### src/rtl/seg_capture.sv
// Read-back decoder for the multiplexed active-low 7-segment bus: filters, decodes and tracks each digit.
// Optional hex glyphs (A, C, d, E, F) are decoded when SEG_CAPTURE_HEX_DECODE_EN is defined.
module seg_capture #(
  parameter int STABLE_CYC  = 4,
  parameter int TIMEOUT_CYC = 1048576
) (
  input  logic        clk,
  input  logic        reset,
  input  logic [7:0]  seg,
  input  logic [3:0]  an,
  input  logic        clear_err,
  output logic [15:0] digit,
  output logic [3:0]  dp,
  output logic [3:0]  valid,
  output logic        upd,
  output logic [1:0]  upd_idx,
  output logic [3:0]  seg_err,
  output logic        bus_err
);

  localparam int CW = $clog2(STABLE_CYC + 2);
  localparam int TW = $clog2(TIMEOUT_CYC);
  localparam logic [CW-1:0] RUN_ACC = CW'(STABLE_CYC);
  localparam logic [CW-1:0] RUN_SAT = CW'(STABLE_CYC + 1);
  localparam logic [TW-1:0] TO_LAST = TW'(TIMEOUT_CYC - 1);

  logic [7:0]    seg_s, seg_p;
  logic [3:0]    an_s, an_p;
  logic [CW-1:0] run_cnt;
  logic [TW-1:0] to_cnt [4];
  logic          accept;
  logic [3:0]    glyph_val;
  logic          glyph_ok;
  logic          sel_ok;
  logic          multi;
  logic [1:0]    sel_idx;
  logic [3:0]    cur_val;
  logic          new_dp;

  // The counter saturates one past the accept value so a long run fires exactly once.
  assign accept  = (run_cnt == RUN_ACC);
  assign cur_val = digit[{sel_idx, 2'b00} +: 4];
  assign new_dp  = ~seg_p[0];

  always_comb begin
    glyph_ok  = 1'b1;
    glyph_val = 4'hF;
    case (seg_p[7:1])
      7'h01: glyph_val = 4'h0;
      7'h4F: glyph_val = 4'h1;
      7'h12: glyph_val = 4'h2;
      7'h06: glyph_val = 4'h3;
      7'h4C: glyph_val = 4'h4;
      7'h24: glyph_val = 4'h5;
      7'h60: glyph_val = 4'h6;
      7'h0F: glyph_val = 4'h7;
      7'h00: glyph_val = 4'h8;
      7'h0C: glyph_val = 4'h9;
      7'h7F: glyph_val = 4'hF;
`ifdef SEG_CAPTURE_HEX_DECODE_EN
      7'h08: glyph_val = 4'hA;
      7'h31: glyph_val = 4'hC;
      7'h42: glyph_val = 4'hD;
      7'h30: glyph_val = 4'hE;
      7'h38: glyph_val = 4'hF;
`endif
      default: glyph_ok = 1'b0;
    endcase
  end

  always_comb begin
    sel_ok  = 1'b0;
    multi   = 1'b0;
    sel_idx = 2'd0;
    case (an_p)
      4'b1110: begin sel_ok = 1'b1; sel_idx = 2'd0; end
      4'b1101: begin sel_ok = 1'b1; sel_idx = 2'd1; end
      4'b1011: begin sel_ok = 1'b1; sel_idx = 2'd2; end
      4'b0111: begin sel_ok = 1'b1; sel_idx = 2'd3; end
      4'b1111: ;
      default: multi = 1'b1;
    endcase
  end

  // Later assignments in this block override earlier ones, so an accept beats a timeout
  // and a new error beats clear_err.
  always_ff @(posedge clk) begin
    if (reset) begin
      seg_s   <= 8'hFF;
      seg_p   <= 8'hFF;
      an_s    <= 4'hF;
      an_p    <= 4'hF;
      run_cnt <= '0;
      digit   <= 16'hFFFF;
      dp      <= 4'h0;
      valid   <= 4'h0;
      upd     <= 1'b0;
      upd_idx <= 2'd0;
      seg_err <= 4'h0;
      bus_err <= 1'b0;
      for (int i = 0; i < 4; i++) to_cnt[i] <= '0;
    end else begin
      seg_s <= seg;
      an_s  <= an;
      seg_p <= seg_s;
      an_p  <= an_s;
      if ({seg_s, an_s} != {seg_p, an_p})
        run_cnt <= CW'(1);
      else if (run_cnt != RUN_SAT)
        run_cnt <= run_cnt + CW'(1);

      upd <= 1'b0;
      if (clear_err) begin
        seg_err <= 4'h0;
        bus_err <= 1'b0;
      end

      for (int i = 0; i < 4; i++) begin
        if (valid[i]) begin
          if (to_cnt[i] == TO_LAST) begin
            valid[i]  <= 1'b0;
            to_cnt[i] <= '0;
          end else begin
            to_cnt[i] <= to_cnt[i] + TW'(1);
          end
        end
      end

      if (accept) begin
        if (multi) begin
          bus_err <= 1'b1;
        end else if (sel_ok) begin
          if (glyph_ok) begin
            digit[{sel_idx, 2'b00} +: 4] <= glyph_val;
            dp[sel_idx]     <= new_dp;
            valid[sel_idx]  <= 1'b1;
            to_cnt[sel_idx] <= '0;
            if (!valid[sel_idx] || cur_val != glyph_val || dp[sel_idx] != new_dp) begin
              upd     <= 1'b1;
              upd_idx <= sel_idx;
            end
          end else begin
            seg_err[sel_idx] <= 1'b1;
          end
        end
      end
    end
  end

endmodule

### config.mk
export PLATFORM = ihp-sg13g2
export DESIGN_NAME = seg_capture
export DESIGN_NICKNAME = d
export VERILOG_FILES = /design/src/rtl/seg_capture.sv
export SDC_FILE = /design/constraint.sdc
export NUM_CORES = 1
export LEC_CHECK = 0
export BUFFER_PORTS_ARGS = -buffer_cell sg13g2_buf_2
export CORE_ASPECT_RATIO = 1.75
export CORE_UTILIZATION = 41
export DETAILED_ROUTE_END_ITERATION = 8
export PLACE_DENSITY_LB_ADDON = 0.1
export RECOVER_POWER = 25
export SLEW_MARGIN = 40
export SYNTH_ARGS = -nofsm -noshare
export SYNTH_HDL_FRONTEND = slang
export SYNTH_SLANG_ARGS = --single-unit
### constraint.sdc
create_clock -name clk -period 1.6 [get_ports clk]
set_clock_uncertainty 0.2 [all_clocks]
set_input_delay 0.16 -clock clk [delete_from_list [all_inputs] [get_ports clk]]
set_output_delay 0.16 -clock clk [all_outputs]
set_load 0.02 [all_outputs]
==> impl_summary.log, run 1 <==
INFO  metric outcome = finished, violations left
INFO  metric violations_in_the_final_reports = fanout limit, setup timing
INFO  metric place.detailed.hpwl = 17.0 mm
INFO  metric grt_first_pass_wirelength = 37.5 mm
INFO  metric ratio_of_cells_with_drive_above_1_in_the_final_layout = 0.225
INFO  metric critical_path.max_fanout = 5
INFO  metric n_tap_cell = 0
INFO  metric vias = 5,671
INFO  metric worstHoldPathType = reg -> reg
INFO  metric whs_path_depth = 2
INFO  metric routedWlPerCell = 21.0 um
INFO  metric total_area_of_multi_input_combinational_cells = 0.00592 mm2
INFO  metric dieHeight = 274 um
INFO  metric cts.reportedPaths.clkPinSlew = 0.03 ns
INFO  metric dr.max_layer_used = Metal4
INFO  metric cts_sinks = 139
INFO  metric final_min_period_over_clock_period = 1.11
INFO  metric drt-metal2-wl = 14.3 mm
INFO  metric worst_path_max_delay_cell = nor4_2
INFO  metric nFillCells = 1,748
INFO  metric chipWidth = 171 um
INFO  metric synth.avg_cell_area = 18.2 um2
INFO  metric critical_setup_path_class = reg -> reg
INFO  metric routed_wl = around 23 mm
INFO  metric synth_seq_cells = 139
INFO  metric area_delta_synth_final = 31.2%
INFO  metric totalPowerFinal = 0.00923 W
INFO  metric vdd.ir_drop.worst = about 12 mV
INFO  metric grt_antenna_before_repair = 0
INFO  metric synth_top_flop_cell = dfrbpq_1
INFO  metric drt-vias-per-instance = a little over 5
INFO  metric grt_setup_unrepaired = true
INFO  metric post-route-worst-setup-slack = -0.179 ns
INFO  metric min_period = 1.78 ns
INFO  metric reg2reg_depth = 10
INFO  metric post-route-drc-count = 0
INFO  metric antenna-diode-count = 0
INFO  metric slew_violations = 0
INFO  metric fmax = 0.562 GHz
INFO  metric worst-path-buf-inv = 2
INFO  metric ys_seq_area_frac = 0.510
INFO  metric critical_path_data_arrival_time = between 1.5 and 2 ns
INFO  metric r2r_setup_slack = -0.18 ns
INFO  metric crit_path_frequent_cell = buf_8
INFO  metric io_buffers = 46
INFO  metric ioPinCount = 47
INFO  metric crit_path_start_kind = flip-flop
INFO  metric synthCells = 733
INFO  metric leakage = about 1000 nW
INFO  metric r2r-start = seg_p[7]$_SDFF_PP1_
INFO  metric mostFrequentLayoutCells = tiehi (139), dfrbpq_1 (131), buf_1 (114)
INFO  metric p_per_area = 527 mW/mm2
INFO  metric clk_root_buffer_cell = buf_8
INFO  metric grt_util_all_layers = 0.0685
INFO  metric core_area = 0.0318 mm2
INFO  metric endpoint_kind = flip-flop
INFO  metric max_fanout_violation_count = 1
INFO  metric measured_slew_at_the_worst_slew_check_pin = around 0.27 ns
INFO  metric grt.overflow.total = 0
INFO  metric min_to = seg_err[1]$_SDFF_PP0_
INFO  metric critical-path-top-delay-family = simple AND/OR/NAND/NOR gates
INFO  metric crit_chain = buf_8 -> buf_8 -> or4_1 -> a21oi_2 -> a221oi_1 -> or3_1 -> xor2_1 -> nor4_2 -> nor2b_2 -> nor3_2
INFO  metric drtPass1Iterations = 4
INFO  metric clock_tree_from_tritoncts = done
INFO  metric ys_warn_count = 1
INFO  metric cts_htree_levels = 5
INFO  metric worst_r2r_endpoint = upd$_SDFF_PP0_
INFO  metric vias_in_the_first_global_route = a little under 6,000
INFO  metric slew-limit-headroom = 0.893
INFO  metric synth.lib_cells_used.distinct = 43
INFO  metric floorplan.die_area = 0.0469 mm2
INFO  metric critical-path-max-stage-delay = 0.24 ns
INFO  metric antenna_violating_nets_post_route = 0
INFO  metric routed-wl-metal3 = 7.90 mm
INFO  metric final_common_cell = tiehi
INFO  metric drtIter0Drc = 226
INFO  metric globalplace.congestion = 0.477
INFO  metric drv_cap = 0
INFO  metric cts_inserted_buffers = 49
INFO  metric fin_nets = 1,098
INFO  metric start_util = 0.419
INFO  metric clk-insertion-delay-late = 0.37 ns
INFO  metric synthesis.area = 0.0133 mm2
INFO  metric place_ws = -0.314 ns
INFO  metric dr_wl_metal4 = 698 um
INFO  metric setup_viol = 107
INFO  metric grt_start_max_net_pins = 17
INFO  metric cts_max_path_buffers = 3
INFO  metric register_area = approximately 0.0068 mm2
INFO  metric hold_path_origin = seg_err[1]$_SDFF_PP0_
INFO  metric finalHoldViolations = 0
INFO  metric required_time_at_the_endpoint_of_the_critical_path = between 1.5 and 2 ns
INFO  metric fp-row-count = 62
[per-layer routing]
| metal | track usage | up-vias |
|---|---|---|
| Metal1 | - | 3125 |
| Metal2 | 0.196 | 2446 |
| Metal3 | 0.0878 | 100 |
| Metal4 | 0 | 0 |
| Metal5 | 0 | - |
[cells in the mapped netlist (4+ instances only)]
cell	count	area share
xnor2_1	28	0.030
nor3_1	21	0.014
nor2b_1	10	0.0068
dfrbpq_1	139	0.51
nand3_1	30	0.020
or2_1	42	0.029
buf_1	16	0.0087
nand4_1	29	0.024
a21oi_1	16	0.011
xor2_1	67	0.073
nand2_1	50	0.027
inv_1	16	0.0065
nand2b_1	7	0.0048
and3_1	6	0.0057
a221oi_1	4	0.0043
buf_16	6	0.020
o21ai_1	14	0.0095
a22oi_1	8	0.0065
buf_8	15	0.027
mux2_1	19	0.026
nand2b_2	4	0.0043
buf_4	6	0.0065
and2_1	17	0.012
a21o_1	7	0.0067
nor2_1	108	0.059
nor4_1	6	0.0049
nand3b_1	11	0.010
[power breakdown]
group	internal, W	total [W]	switching [W]
registers	0.00463	0.00464	0.0000166
clock network	0.00299	0.00428	0.00129
logic	0.000147	0.000308	0.000161
total	0.00776	0.00923	0.00147
[worst max-delay path by stage]
stage	startpoint	end	slack, ns	cells after the start
global placement	seg_p[2]$_SDFF_PP1_	to_cnt[3][12]$_SDFFE_PP0P_	-0.28	10
floorplan	seg_p[4]$_SDFF_PP1_	upd$_SDFF_PP0_	-0.02	10
finish	seg_p[7]$_SDFF_PP1_	upd$_SDFF_PP0_	-0.18	10
CTS	seg_p[7]$_SDFF_PP1_	upd$_SDFF_PP0_	-0.17	10
detailed placement	seg_p[7]$_SDFF_PP1_	to_cnt[3][13]$_SDFFE_PP0P_	-0.31	10
global route	seg_p[7]$_SDFF_PP1_	upd_idx[1]$_SDFFE_PP0P_	-0.27	10
[layout make-up]
class,instances,area share
repair buffers,207,0.120
flip-flops and latches,139,0.389
inverters,16,0.00497
multi-input cells,531,0.338
clock buffers,50,0.0863
clock inverters,11,0.00342
tie cells,139,0.0576
[worst min-delay path: cells and delay by family (launching register included)]
kind,cells,cell delay (ns)
AOI/OAI and AO/OA,1,0.04
DFF,1,0.18
and+or+nand+nor,1,0.04
[timing repair]
action	CTS	global route
endpoints found under the setup margin	111	111
pin swaps	90	4
hold buffers	15	0
setup buffers	15	4
resized for setup	104	12
endpoints found under the hold margin	22	0
[cell families (layout without fill, tap and decap cells)]
kind of cell              count (synthesis)  in the layout  share of synthesized area
AOI/OAI and AO/OA                        51             51                     0.0401
xor gates and xnor gates                 95             95                      0.103
buffers and inverters                    62            284                     0.0707
DFF                                     139            139                      0.510
muxes                                    22             22                     0.0303
other                                     1            139                   0.000544
and+or+nand+nor                         363            363                      0.245
[stage by stage]
stage / hold slack (ns) / setup TNS (ns) / cells / util / area (um2)
6_report: 0.0884 / -12.34 / 1093 / 0.550 / 17500
2_1_floorplan: 0.0652 / -0.0834 / 871 / - / 14400
4_1_cts: 0.0954 / -10.32 / 1089 / 0.547 / 17400
5_1_grt: 0.106 / -20.94 / 1093 / 0.550 / 17500
3_5_place_dp: 0.0879 / -24.73 / 998 / 0.471 / 15000
3_3_place_gp: 0.100 / -22.63 / 998 / 0.471 / 15000
[sequential cells by signal, summed over array words and instances, names as in the netlist]
signal   cells
upd_idx      2
seg_err      4
run_cnt      3
valid        4
to_cnt      80
an_p         4
digit       16
seg_s        8
upd          1
dp           4
an_s         4
seg_p        8
bus_err      1
No activity file was read; power rests on OpenSTA's default activity.
==> run 2, diff against run 1 <==
- BUFFER_PORTS_ARGS: -buffer_cell sg13g2_buf_2 -> -buffer_cell sg13g2_buf_1
- CORE_UTILIZATION: 41 -> 55
==> run 2 against run 1 <==
Effect of this change: the flow still finishes with violations (fanout limit, setup timing); setup slack better by 0.0092 ns; die area down 21%; cell count down 1.3%; global-route usage up 1.6 points; sequential share of layout area about the same; first-iteration DRC count up 53%; core utilization up 18 points; clock power down 1%; critical path depth up 2; critical endpoint is now to_cnt[0][2]$_SDFFE_PP0P_; clock-buffer cell count down 1.
==> impl_summary.log, run 2 (synthesis gave the netlist of run 1 again) <==
INFO  metric chipWidth = 153 um (was 171 um)
INFO  metric grt.overflow.total = 0 (unchanged)
INFO  metric floorplan.die_area = 0.0368 mm2 (was 0.0469 mm2)
INFO  metric cts.reportedPaths.clkPinSlew = 0.02 ns (was 0.03 ns)
INFO  metric required_time_at_the_endpoint_of_the_critical_path = 1.65 ns (was 1.64 ns)
INFO  metric drtIter0Drc = 345 (was 226)
INFO  metric routed_wl = 22.6 mm (was 22.9 mm)
INFO  metric clk_root_buffer_cell = buf_8 (unchanged)
INFO  metric final_min_period_over_clock_period = 1.11 (about the same)
INFO  metric p_per_area = 525 mW/mm2 (was 527 mW/mm2)
INFO  metric clock_tree_from_tritoncts = done (unchanged)
INFO  metric ratio_of_cells_with_drive_above_1_in_the_final_layout = 0.194 (was 0.225)
INFO  metric dp.cells = 984 (was 998)
INFO  metric critical_setup_path_class = reg -> reg (unchanged)
INFO  metric slew_violations = 0 (unchanged)
INFO  metric slew-limit-headroom = 0.892 (was 0.893)
INFO  metric post-route-drc-count = 0 (unchanged)
INFO  metric finalHoldViolations = 0 (unchanged)
INFO  metric ioPinCount = 47 (unchanged)
INFO  metric largest_register_ffs = 80 (unchanged)
INFO  metric antenna_violating_nets_post_route = 0 (unchanged)
INFO  metric core_area = 0.0239 mm2 (was 0.0318 mm2)
INFO  metric fin_nets = 1,085 (was 1,098)
INFO  metric critical_path.max_fanout = 8 (was 5)
INFO  metric routedWlPerCell = 20.9 um (was 21.0 um)
INFO  metric totalPowerFinal = 0.00919 W (was 0.00923 W)
INFO  metric violations_in_the_final_reports = fanout limit, setup timing (unchanged)
INFO  metric drt-vias-per-instance = 5.31 (was 5.19)
INFO  metric post-route-worst-setup-slack = -0.169 ns (was -0.179 ns)
INFO  metric grt_util_all_layers = 0.0849 (was 0.0685)
INFO  metric reg.largest.list = to_cnt: 80 flops, digit: 16 flops (unchanged)
INFO  metric setup_viol = 110 (was 107)
INFO  metric antenna-diode-count = 0 (unchanged)
INFO  metric n_tap_cell = 0 (unchanged)
INFO  metric grt_antenna_before_repair = 0 (unchanged)
INFO  metric drv_cap = 0 (unchanged)
INFO  metric cts_inserted_buffers = 49 (unchanged)
INFO  metric vdd.ir_drop.worst = 6.24 mV (was 11.8 mV)
INFO  metric max_fanout_violation_count = 1 (unchanged)
INFO  metric dpl_cell_area = 0.0148 mm2 (was 0.0150 mm2)
INFO  metric cts_htree_levels = 5 (unchanged)
INFO  metric start_util = 0.558 (was 0.419)
INFO  metric critical_path_data_arrival_time = 1.82 ns (about the same)
INFO  metric cts_sinks = 139 (unchanged)
INFO  metric dieHeight = 241 um (was 274 um)
INFO  metric final_common_cell = tiehi (unchanged)
INFO  metric largest-register = to_cnt (unchanged)
INFO  metric vias_in_the_first_global_route = 5,775 (was 5,894)
INFO  metric worstHoldPathType = in -> reg (was reg -> reg)
INFO  metric grt_start_max_net_pins = 17 (unchanged)
INFO  metric crit_path_start_kind = flip-flop (unchanged)
INFO  metric place.detailed.hpwl = 16.5 mm (was 17.0 mm)
INFO  metric io_buffers = 46 (unchanged)
INFO  metric final-instance-count-excl-fill = 1,079 (was 1,093)
INFO  metric grt_setup_unrepaired = true (unchanged)
INFO  metric cts_max_path_buffers = 3 (unchanged)
INFO  metric endpoint_kind = flip-flop (unchanged)
INFO  metric grt_first_pass_wirelength = 36.4 mm (was 37.5 mm)
INFO  metric fmax = 0.565 GHz (was 0.562 GHz)
INFO  metric clk-insertion-delay-late = 0.37 ns (about the same)
INFO  metric drtPass1Iterations = 5 (was 4)
INFO  metric mostFrequentLayoutCells = tiehi (139), buf_1 (137), dfrbpq_1 (132) (was tiehi (139), dfrbpq_1 (131), buf_1 (114))
INFO  metric leakage = 529 nW (was 1010 nW)
INFO  metric area_delta_synth_final = 31.2% (about the same)
INFO  metric fp-row-count = 54 (was 62)
INFO  metric nFillCells = 1,044 (was 1,748)
INFO  metric outcome = finished, violations left (unchanged)
INFO  metric vias = 5,732 (was 5,671)
INFO  metric measured_slew_at_the_worst_slew_check_pin = 0.271 ns (was 0.268 ns)
INFO  metric globalplace.congestion = 0.485 (was 0.477)
INFO  metric min_period = 1.77 ns (was 1.78 ns)
INFO  metric post-route-cell-area = 0.0175 mm2 (about the same)
## run 2: cell types whose count changed in the layout (fill, tap and decap cells not counted), moves of 2 or more
cell	before	now
buf_2	54	13
nor4_1	4	6
buf_1	114	137
nor4_2	4	2
buf_16	16	21
## run 2: path summary, 6_finish.rpt
kind,slack (ns),start,cells past startpoint,end
max reg2reg,-0.17,seg_p[7]$_SDFF_PP1_,12,to_cnt[0][2]$_SDFFE_PP0P_
min,0.03,reset,3,valid[3]$_SDFF_PP0_
min reg2reg,0.10,seg_err[3]$_SDFF_PP0_,2,seg_err[3]$_SDFF_PP0_
max,-0.17,seg_p[7]$_SDFF_PP1_,12,to_cnt[0][2]$_SDFFE_PP0P_
## run 2: final cells by class
type | instances | area (um2) | area share
sequential | 139 | 6820 | 0.389
multi-input combinational | 531 | 5910 | 0.337
timing repair buffer | 194 | 2120 | 0.121
clock buffer | 49 | 1500 | 0.0859
tie | 139 | 1010 | 0.0576
inverter | 16 | 87.1 | 0.00497
clock inverter | 11 | 59.9 | 0.00342
## run 2: through the flow
stage | hold slack [ns] | worst slack (ns) | TNS, ns | utilization
2_1_floorplan | 0.0652 | -0.0223 | -0.0834 | -
3_3_place_gp | 0.0802 | -0.125 | -8.94 | 0.620
3_5_place_dp | 0.0959 | -0.160 | -10.40 | 0.620
4_1_cts | 0.0261 | -0.131 | -10.73 | 0.717
5_1_grt | 0.0431 | -0.273 | -25.16 | 0.733
6_report | 0.0297 | -0.169 | -12.86 | 0.733
## run 2: worst max-delay path, stage by stage, from the launching register on
cell and delay [ns]:
dfrbpq_2 0.21, buf_8 0.09, buf_1 0.06, a21o_2 0.14, a22oi_1 0.12, nand4_1 0.20
buf_8 0.13, nand3_1 0.06, buf_8 0.10, nand2b_2 0.05, buf_8 0.10, nor2_2 0.07
a21o_1 0.11
## run 2: repair_timing
item                                   in CTS  in global routing
hold buffers                               15                  0
setup buffers                              15                  6
setup endpoints to repair                 107                111
pin swaps                                  67                 26
resized for setup                          85                 44
endpoints found under the hold margin      17                  0
## run 2: where the power goes
part | internal (W) | switching (W) | total, W
Combinational | 0.000152 | 0.000162 | 0.000314
Clock | 0.00298 | 0.00125 | 0.00423
Sequential | 0.00463 | 0.0000184 | 0.00465
## run 2: metal layers
metal / global-route usage / share of wire / routed length (um) / vias up
Metal2: 0.249 / 0.62 / 14000 / 2470
Metal4: 0.00485 / 0.035 / 787 / 2
Metal5: 0 / 0.00013 / 3 / -
Metal1: - / - / - / 3101
Metal3: 0.105 / 0.35 / 7820 / 159
==> run 3, diff against run 2 <==
- CELL_PAD_IN_SITES_DETAIL_PLACEMENT: unset -> 0
- CELL_PAD_IN_SITES_GLOBAL_PLACEMENT: unset -> 1
- CORE_UTILIZATION: 55 -> 45
==> run 3 against run 2 <==
Effect of this change: the run still ends with fanout limit, setup timing unresolved; largest power group unchanged; sequential share of layout area grew 0.90 points; sequential power is essentially flat; critical path depth shrank 2; flip-flop and latch count is the same; setup slack gained 0.021 ns; core utilization shrank 14 points; combinational power shrank 9.6%; via count shrank 1.3%; maximum frequency grew 1.2%.
==> impl_summary.log, run 3 (synthesis gave the netlist of run 1 again) <==
INFO  metric drv_cap = 0 (unchanged)
INFO  metric critical_path.max_fanout = 8 (unchanged)
INFO  metric p_per_area = 536 mW/mm2 (was 525 mW/mm2)
INFO  metric outcome = finished, violations left (unchanged)
INFO  metric post-route-drc-count = 0 (unchanged)
INFO  metric start_util = 0.462 (was 0.558)
INFO  metric min_period = 1.75 ns (was 1.77 ns)
INFO  metric grt_first_pass_wirelength = 37.2 mm (was 36.4 mm)
INFO  metric dr_wl_metal4 = 607 um (was 787 um)
INFO  metric endpoint_kind = flip-flop (unchanged)
INFO  metric routed_wl = 22.7 mm (was 22.6 mm)
INFO  metric drtIter0Drc = 267 (was 345)
INFO  metric whs_path_depth = 3 (unchanged)
INFO  metric vias = 5,655 (was 5,732)
INFO  metric final-instance-count-excl-fill = 1,091 (was 1,079)
INFO  metric critical_setup_path_class = reg -> reg (unchanged)
INFO  metric mostFrequentLayoutCells = buf_1 (157), tiehi (139), dfrbpq_1 (132) (was tiehi (139), buf_1 (137), dfrbpq_1 (132))
INFO  metric place_ws = -0.186 ns (was -0.160 ns)
INFO  metric violations_in_the_final_reports = fanout limit, setup timing (unchanged)
INFO  metric drt-vias-per-instance = 5.18 (was 5.31)
INFO  metric routedWlPerCell = 20.8 um (was 20.9 um)
INFO  metric vias_in_the_first_global_route = 5,916 (was 5,775)
INFO  metric clk_root_buffer_cell = buf_8 (unchanged)
INFO  metric grt_setup_unrepaired = true (unchanged)
INFO  metric slew-limit-headroom = 0.897 (was 0.892)
INFO  metric leakage = 843 nW (was 529 nW)
INFO  metric place.detailed.hpwl = 17.2 mm (was 16.5 mm)
INFO  metric grt_antenna_before_repair = 0 (unchanged)
INFO  metric core_area = 0.0289 mm2 (was 0.0239 mm2)
INFO  metric fin_nets = 1,097 (was 1,085)
INFO  metric chipWidth = 165 um (was 153 um)
INFO  metric vdd.ir_drop.worst = 7.23 mV (was 6.24 mV)
INFO  metric max_fanout_violation_count = 1 (unchanged)
INFO  metric post-route-worst-setup-slack = -0.148 ns (was -0.169 ns)
INFO  metric n_tap_cell = 0 (unchanged)
INFO  metric largest_register_ffs = 80 (unchanged)
INFO  metric antenna_violating_nets_post_route = 0 (unchanged)
INFO  metric largest-register = to_cnt (unchanged)
INFO  metric fp-row-count = 59 (was 54)
INFO  metric io_buffers = 46 (unchanged)
INFO  metric cts_inserted_buffers = 49 (unchanged)
INFO  metric cts_htree_levels = 5 (unchanged)
INFO  metric routed-wl-metal3 = 7.95 mm (was 7.82 mm)
INFO  metric cts_max_path_buffers = 3 (unchanged)
INFO  metric setup_viol = 102 (was 110)
INFO  metric area_delta_synth_final = 28.3% (was 31.2%)
INFO  metric ioPinCount = 47 (unchanged)
INFO  metric cts_sinks = 139 (unchanged)
INFO  metric crit_path_start_kind = flip-flop (unchanged)
INFO  metric crit_chain = and2_2 -> a21o_2 -> a22oi_1 -> nand4_1 -> buf_8 -> nand3_1 -> buf_1 -> buf_4 -> mux2_1 -> or2_1 (was buf_8 -> buf_1 -> a21o_2 -> a22oi_1 -> nand4_1 -> buf_8 -> nand3_1 -> buf_8 -> nand2b_2 -> buf_8 -> nor2_2 -> a21o_1)
INFO  metric cts.reportedPaths.clkPinSlew = 0.03 ns (was 0.02 ns)
INFO  metric drt-metal2-wl = 14.2 mm (was 14.0 mm)
INFO  metric dp.cells = 997 (was 984)
INFO  metric dieHeight = 263 um (was 241 um)
INFO  metric clk-insertion-delay-late = 0.37 ns (about the same)
INFO  metric finalHoldViolations = 0 (unchanged)
INFO  metric totalPowerFinal = 0.00918 W (was 0.00919 W)
INFO  metric worst_path_max_delay_cell = dfrbpq_2 (unchanged)
INFO  metric dpl_cell_area = 0.0149 mm2 (was 0.0148 mm2)
INFO  metric critical-path-max-stage-delay = 0.22 ns (was 0.21 ns)
INFO  metric antenna-diode-count = 0 (unchanged)
INFO  metric final_min_period_over_clock_period = 1.09 (was 1.11)
INFO  metric slew_violations = 0 (unchanged)
INFO  metric required_time_at_the_endpoint_of_the_critical_path = 1.66 ns (was 1.65 ns)
INFO  metric reg.largest.list = to_cnt: 80 flops, digit: 16 flops (unchanged)
INFO  metric worstHoldPathType = in -> reg (unchanged)
INFO  metric final_common_cell = buf_1 (was tiehi)
INFO  metric reg2reg_depth = 10 (was 12)
INFO  metric grt_util_all_layers = 0.0736 (was 0.0849)
INFO  metric ratio_of_cells_with_drive_above_1_in_the_final_layout = 0.142 (was 0.194)
INFO  metric post-route-cell-area = 0.0171 mm2 (was 0.0175 mm2)
INFO  metric grt.overflow.total = 0 (unchanged)
INFO  metric drtPass1Iterations = 4 (was 5)
INFO  metric clock_tree_from_tritoncts = done (unchanged)
INFO  metric fmax = 0.572 GHz (was 0.565 GHz)
INFO  metric floorplan.die_area = 0.0434 mm2 (was 0.0368 mm2)
INFO  metric measured_slew_at_the_worst_slew_check_pin = 0.258 ns (was 0.271 ns)
INFO  metric globalplace.congestion = 0.497 (was 0.485)
INFO  metric critical_path_data_arrival_time = 1.81 ns (was 1.82 ns)
INFO  metric grt_start_max_net_pins = 17 (unchanged)
-- run 3: changes by cell type in the layout (fill, tap and decap cells not counted), sizes merged --
cell,change
dlygate4sd3,-2
buf,+14
-- run 3: report_power, final --
part / internal, W / switching, W
Sequential: 0.00463 / 0.0000183
Combinational: 0.000133 / 0.000151
Clock: 0.00298 / 0.00127
Total: 0.00774 / 0.00143
-- run 3: what timing repair did --
item / 4_1_cts / 5_1_grt
setup buffers: 4 / 17
endpoints found under the hold margin: 17 / 0
gates cloned: 0 / 0
resized for setup: 32 / 30
pin swaps: 32 / 14
setup endpoints to repair: 109 / 107
hold buffers: 13 / 0
-- run 3: routing by layer --
metal   track usage  part of all wire  up-vias
Metal4     0.000611             0.027        0
Metal2        0.211              0.62     2436
Metal1            -                 -     3130
Metal3       0.0939              0.35       89
Metal5            0                 0        -
-- run 3: area by class of cell --
type,count,area (um2)
Tie cell,139,1010
Sequential cell,139,6820
Timing Repair Buffer,206,1900
Fill cell,1523,11800
Inverter,16,88.9
Clock buffer,49,1500
Clock inverter,11,59.9
Multi-Input combinational cell,531,5740
-- run 3: critical path, delay by kind of cell, from the launching register on --
kind                   cells  cell delay, ns
multiplexers               1            0.17
AO/OA/AOI/OAI              2            0.24
AND/OR/NAND/NOR            4            0.49
buffers and inverters      3            0.32
flip-flops                 1            0.22
-- run 3: final timing paths --
kind	end	start	slack [ns]
setup / recovery	digit[3]$_SDFFE_PP1P_	seg_p[1]$_SDFF_PP1_	-0.15
hold / removal	valid[0]$_SDFF_PP0_	reset	0.05
setup reg to reg	digit[3]$_SDFFE_PP1P_	seg_p[1]$_SDFF_PP1_	-0.15
hold reg to reg	seg_err[2]$_SDFF_PP0_	seg_err[2]$_SDFF_PP0_	0.09
-- run 3: metrics by stage --
| stage | hold WS [ns] | TNS, ns | utilization |
|---|---|---|---|
| detailed placement | 0.0908 | -12.89 | 0.516 |
| CTS | 0.0700 | -7.71 | 0.583 |
| floorplan | 0.0652 | -0.0834 | - |
| global placement | 0.0886 | -7.33 | 0.516 |
| finish | 0.0512 | -6.74 | 0.592 |
| global route | 0.0517 | -16.21 | 0.592 |
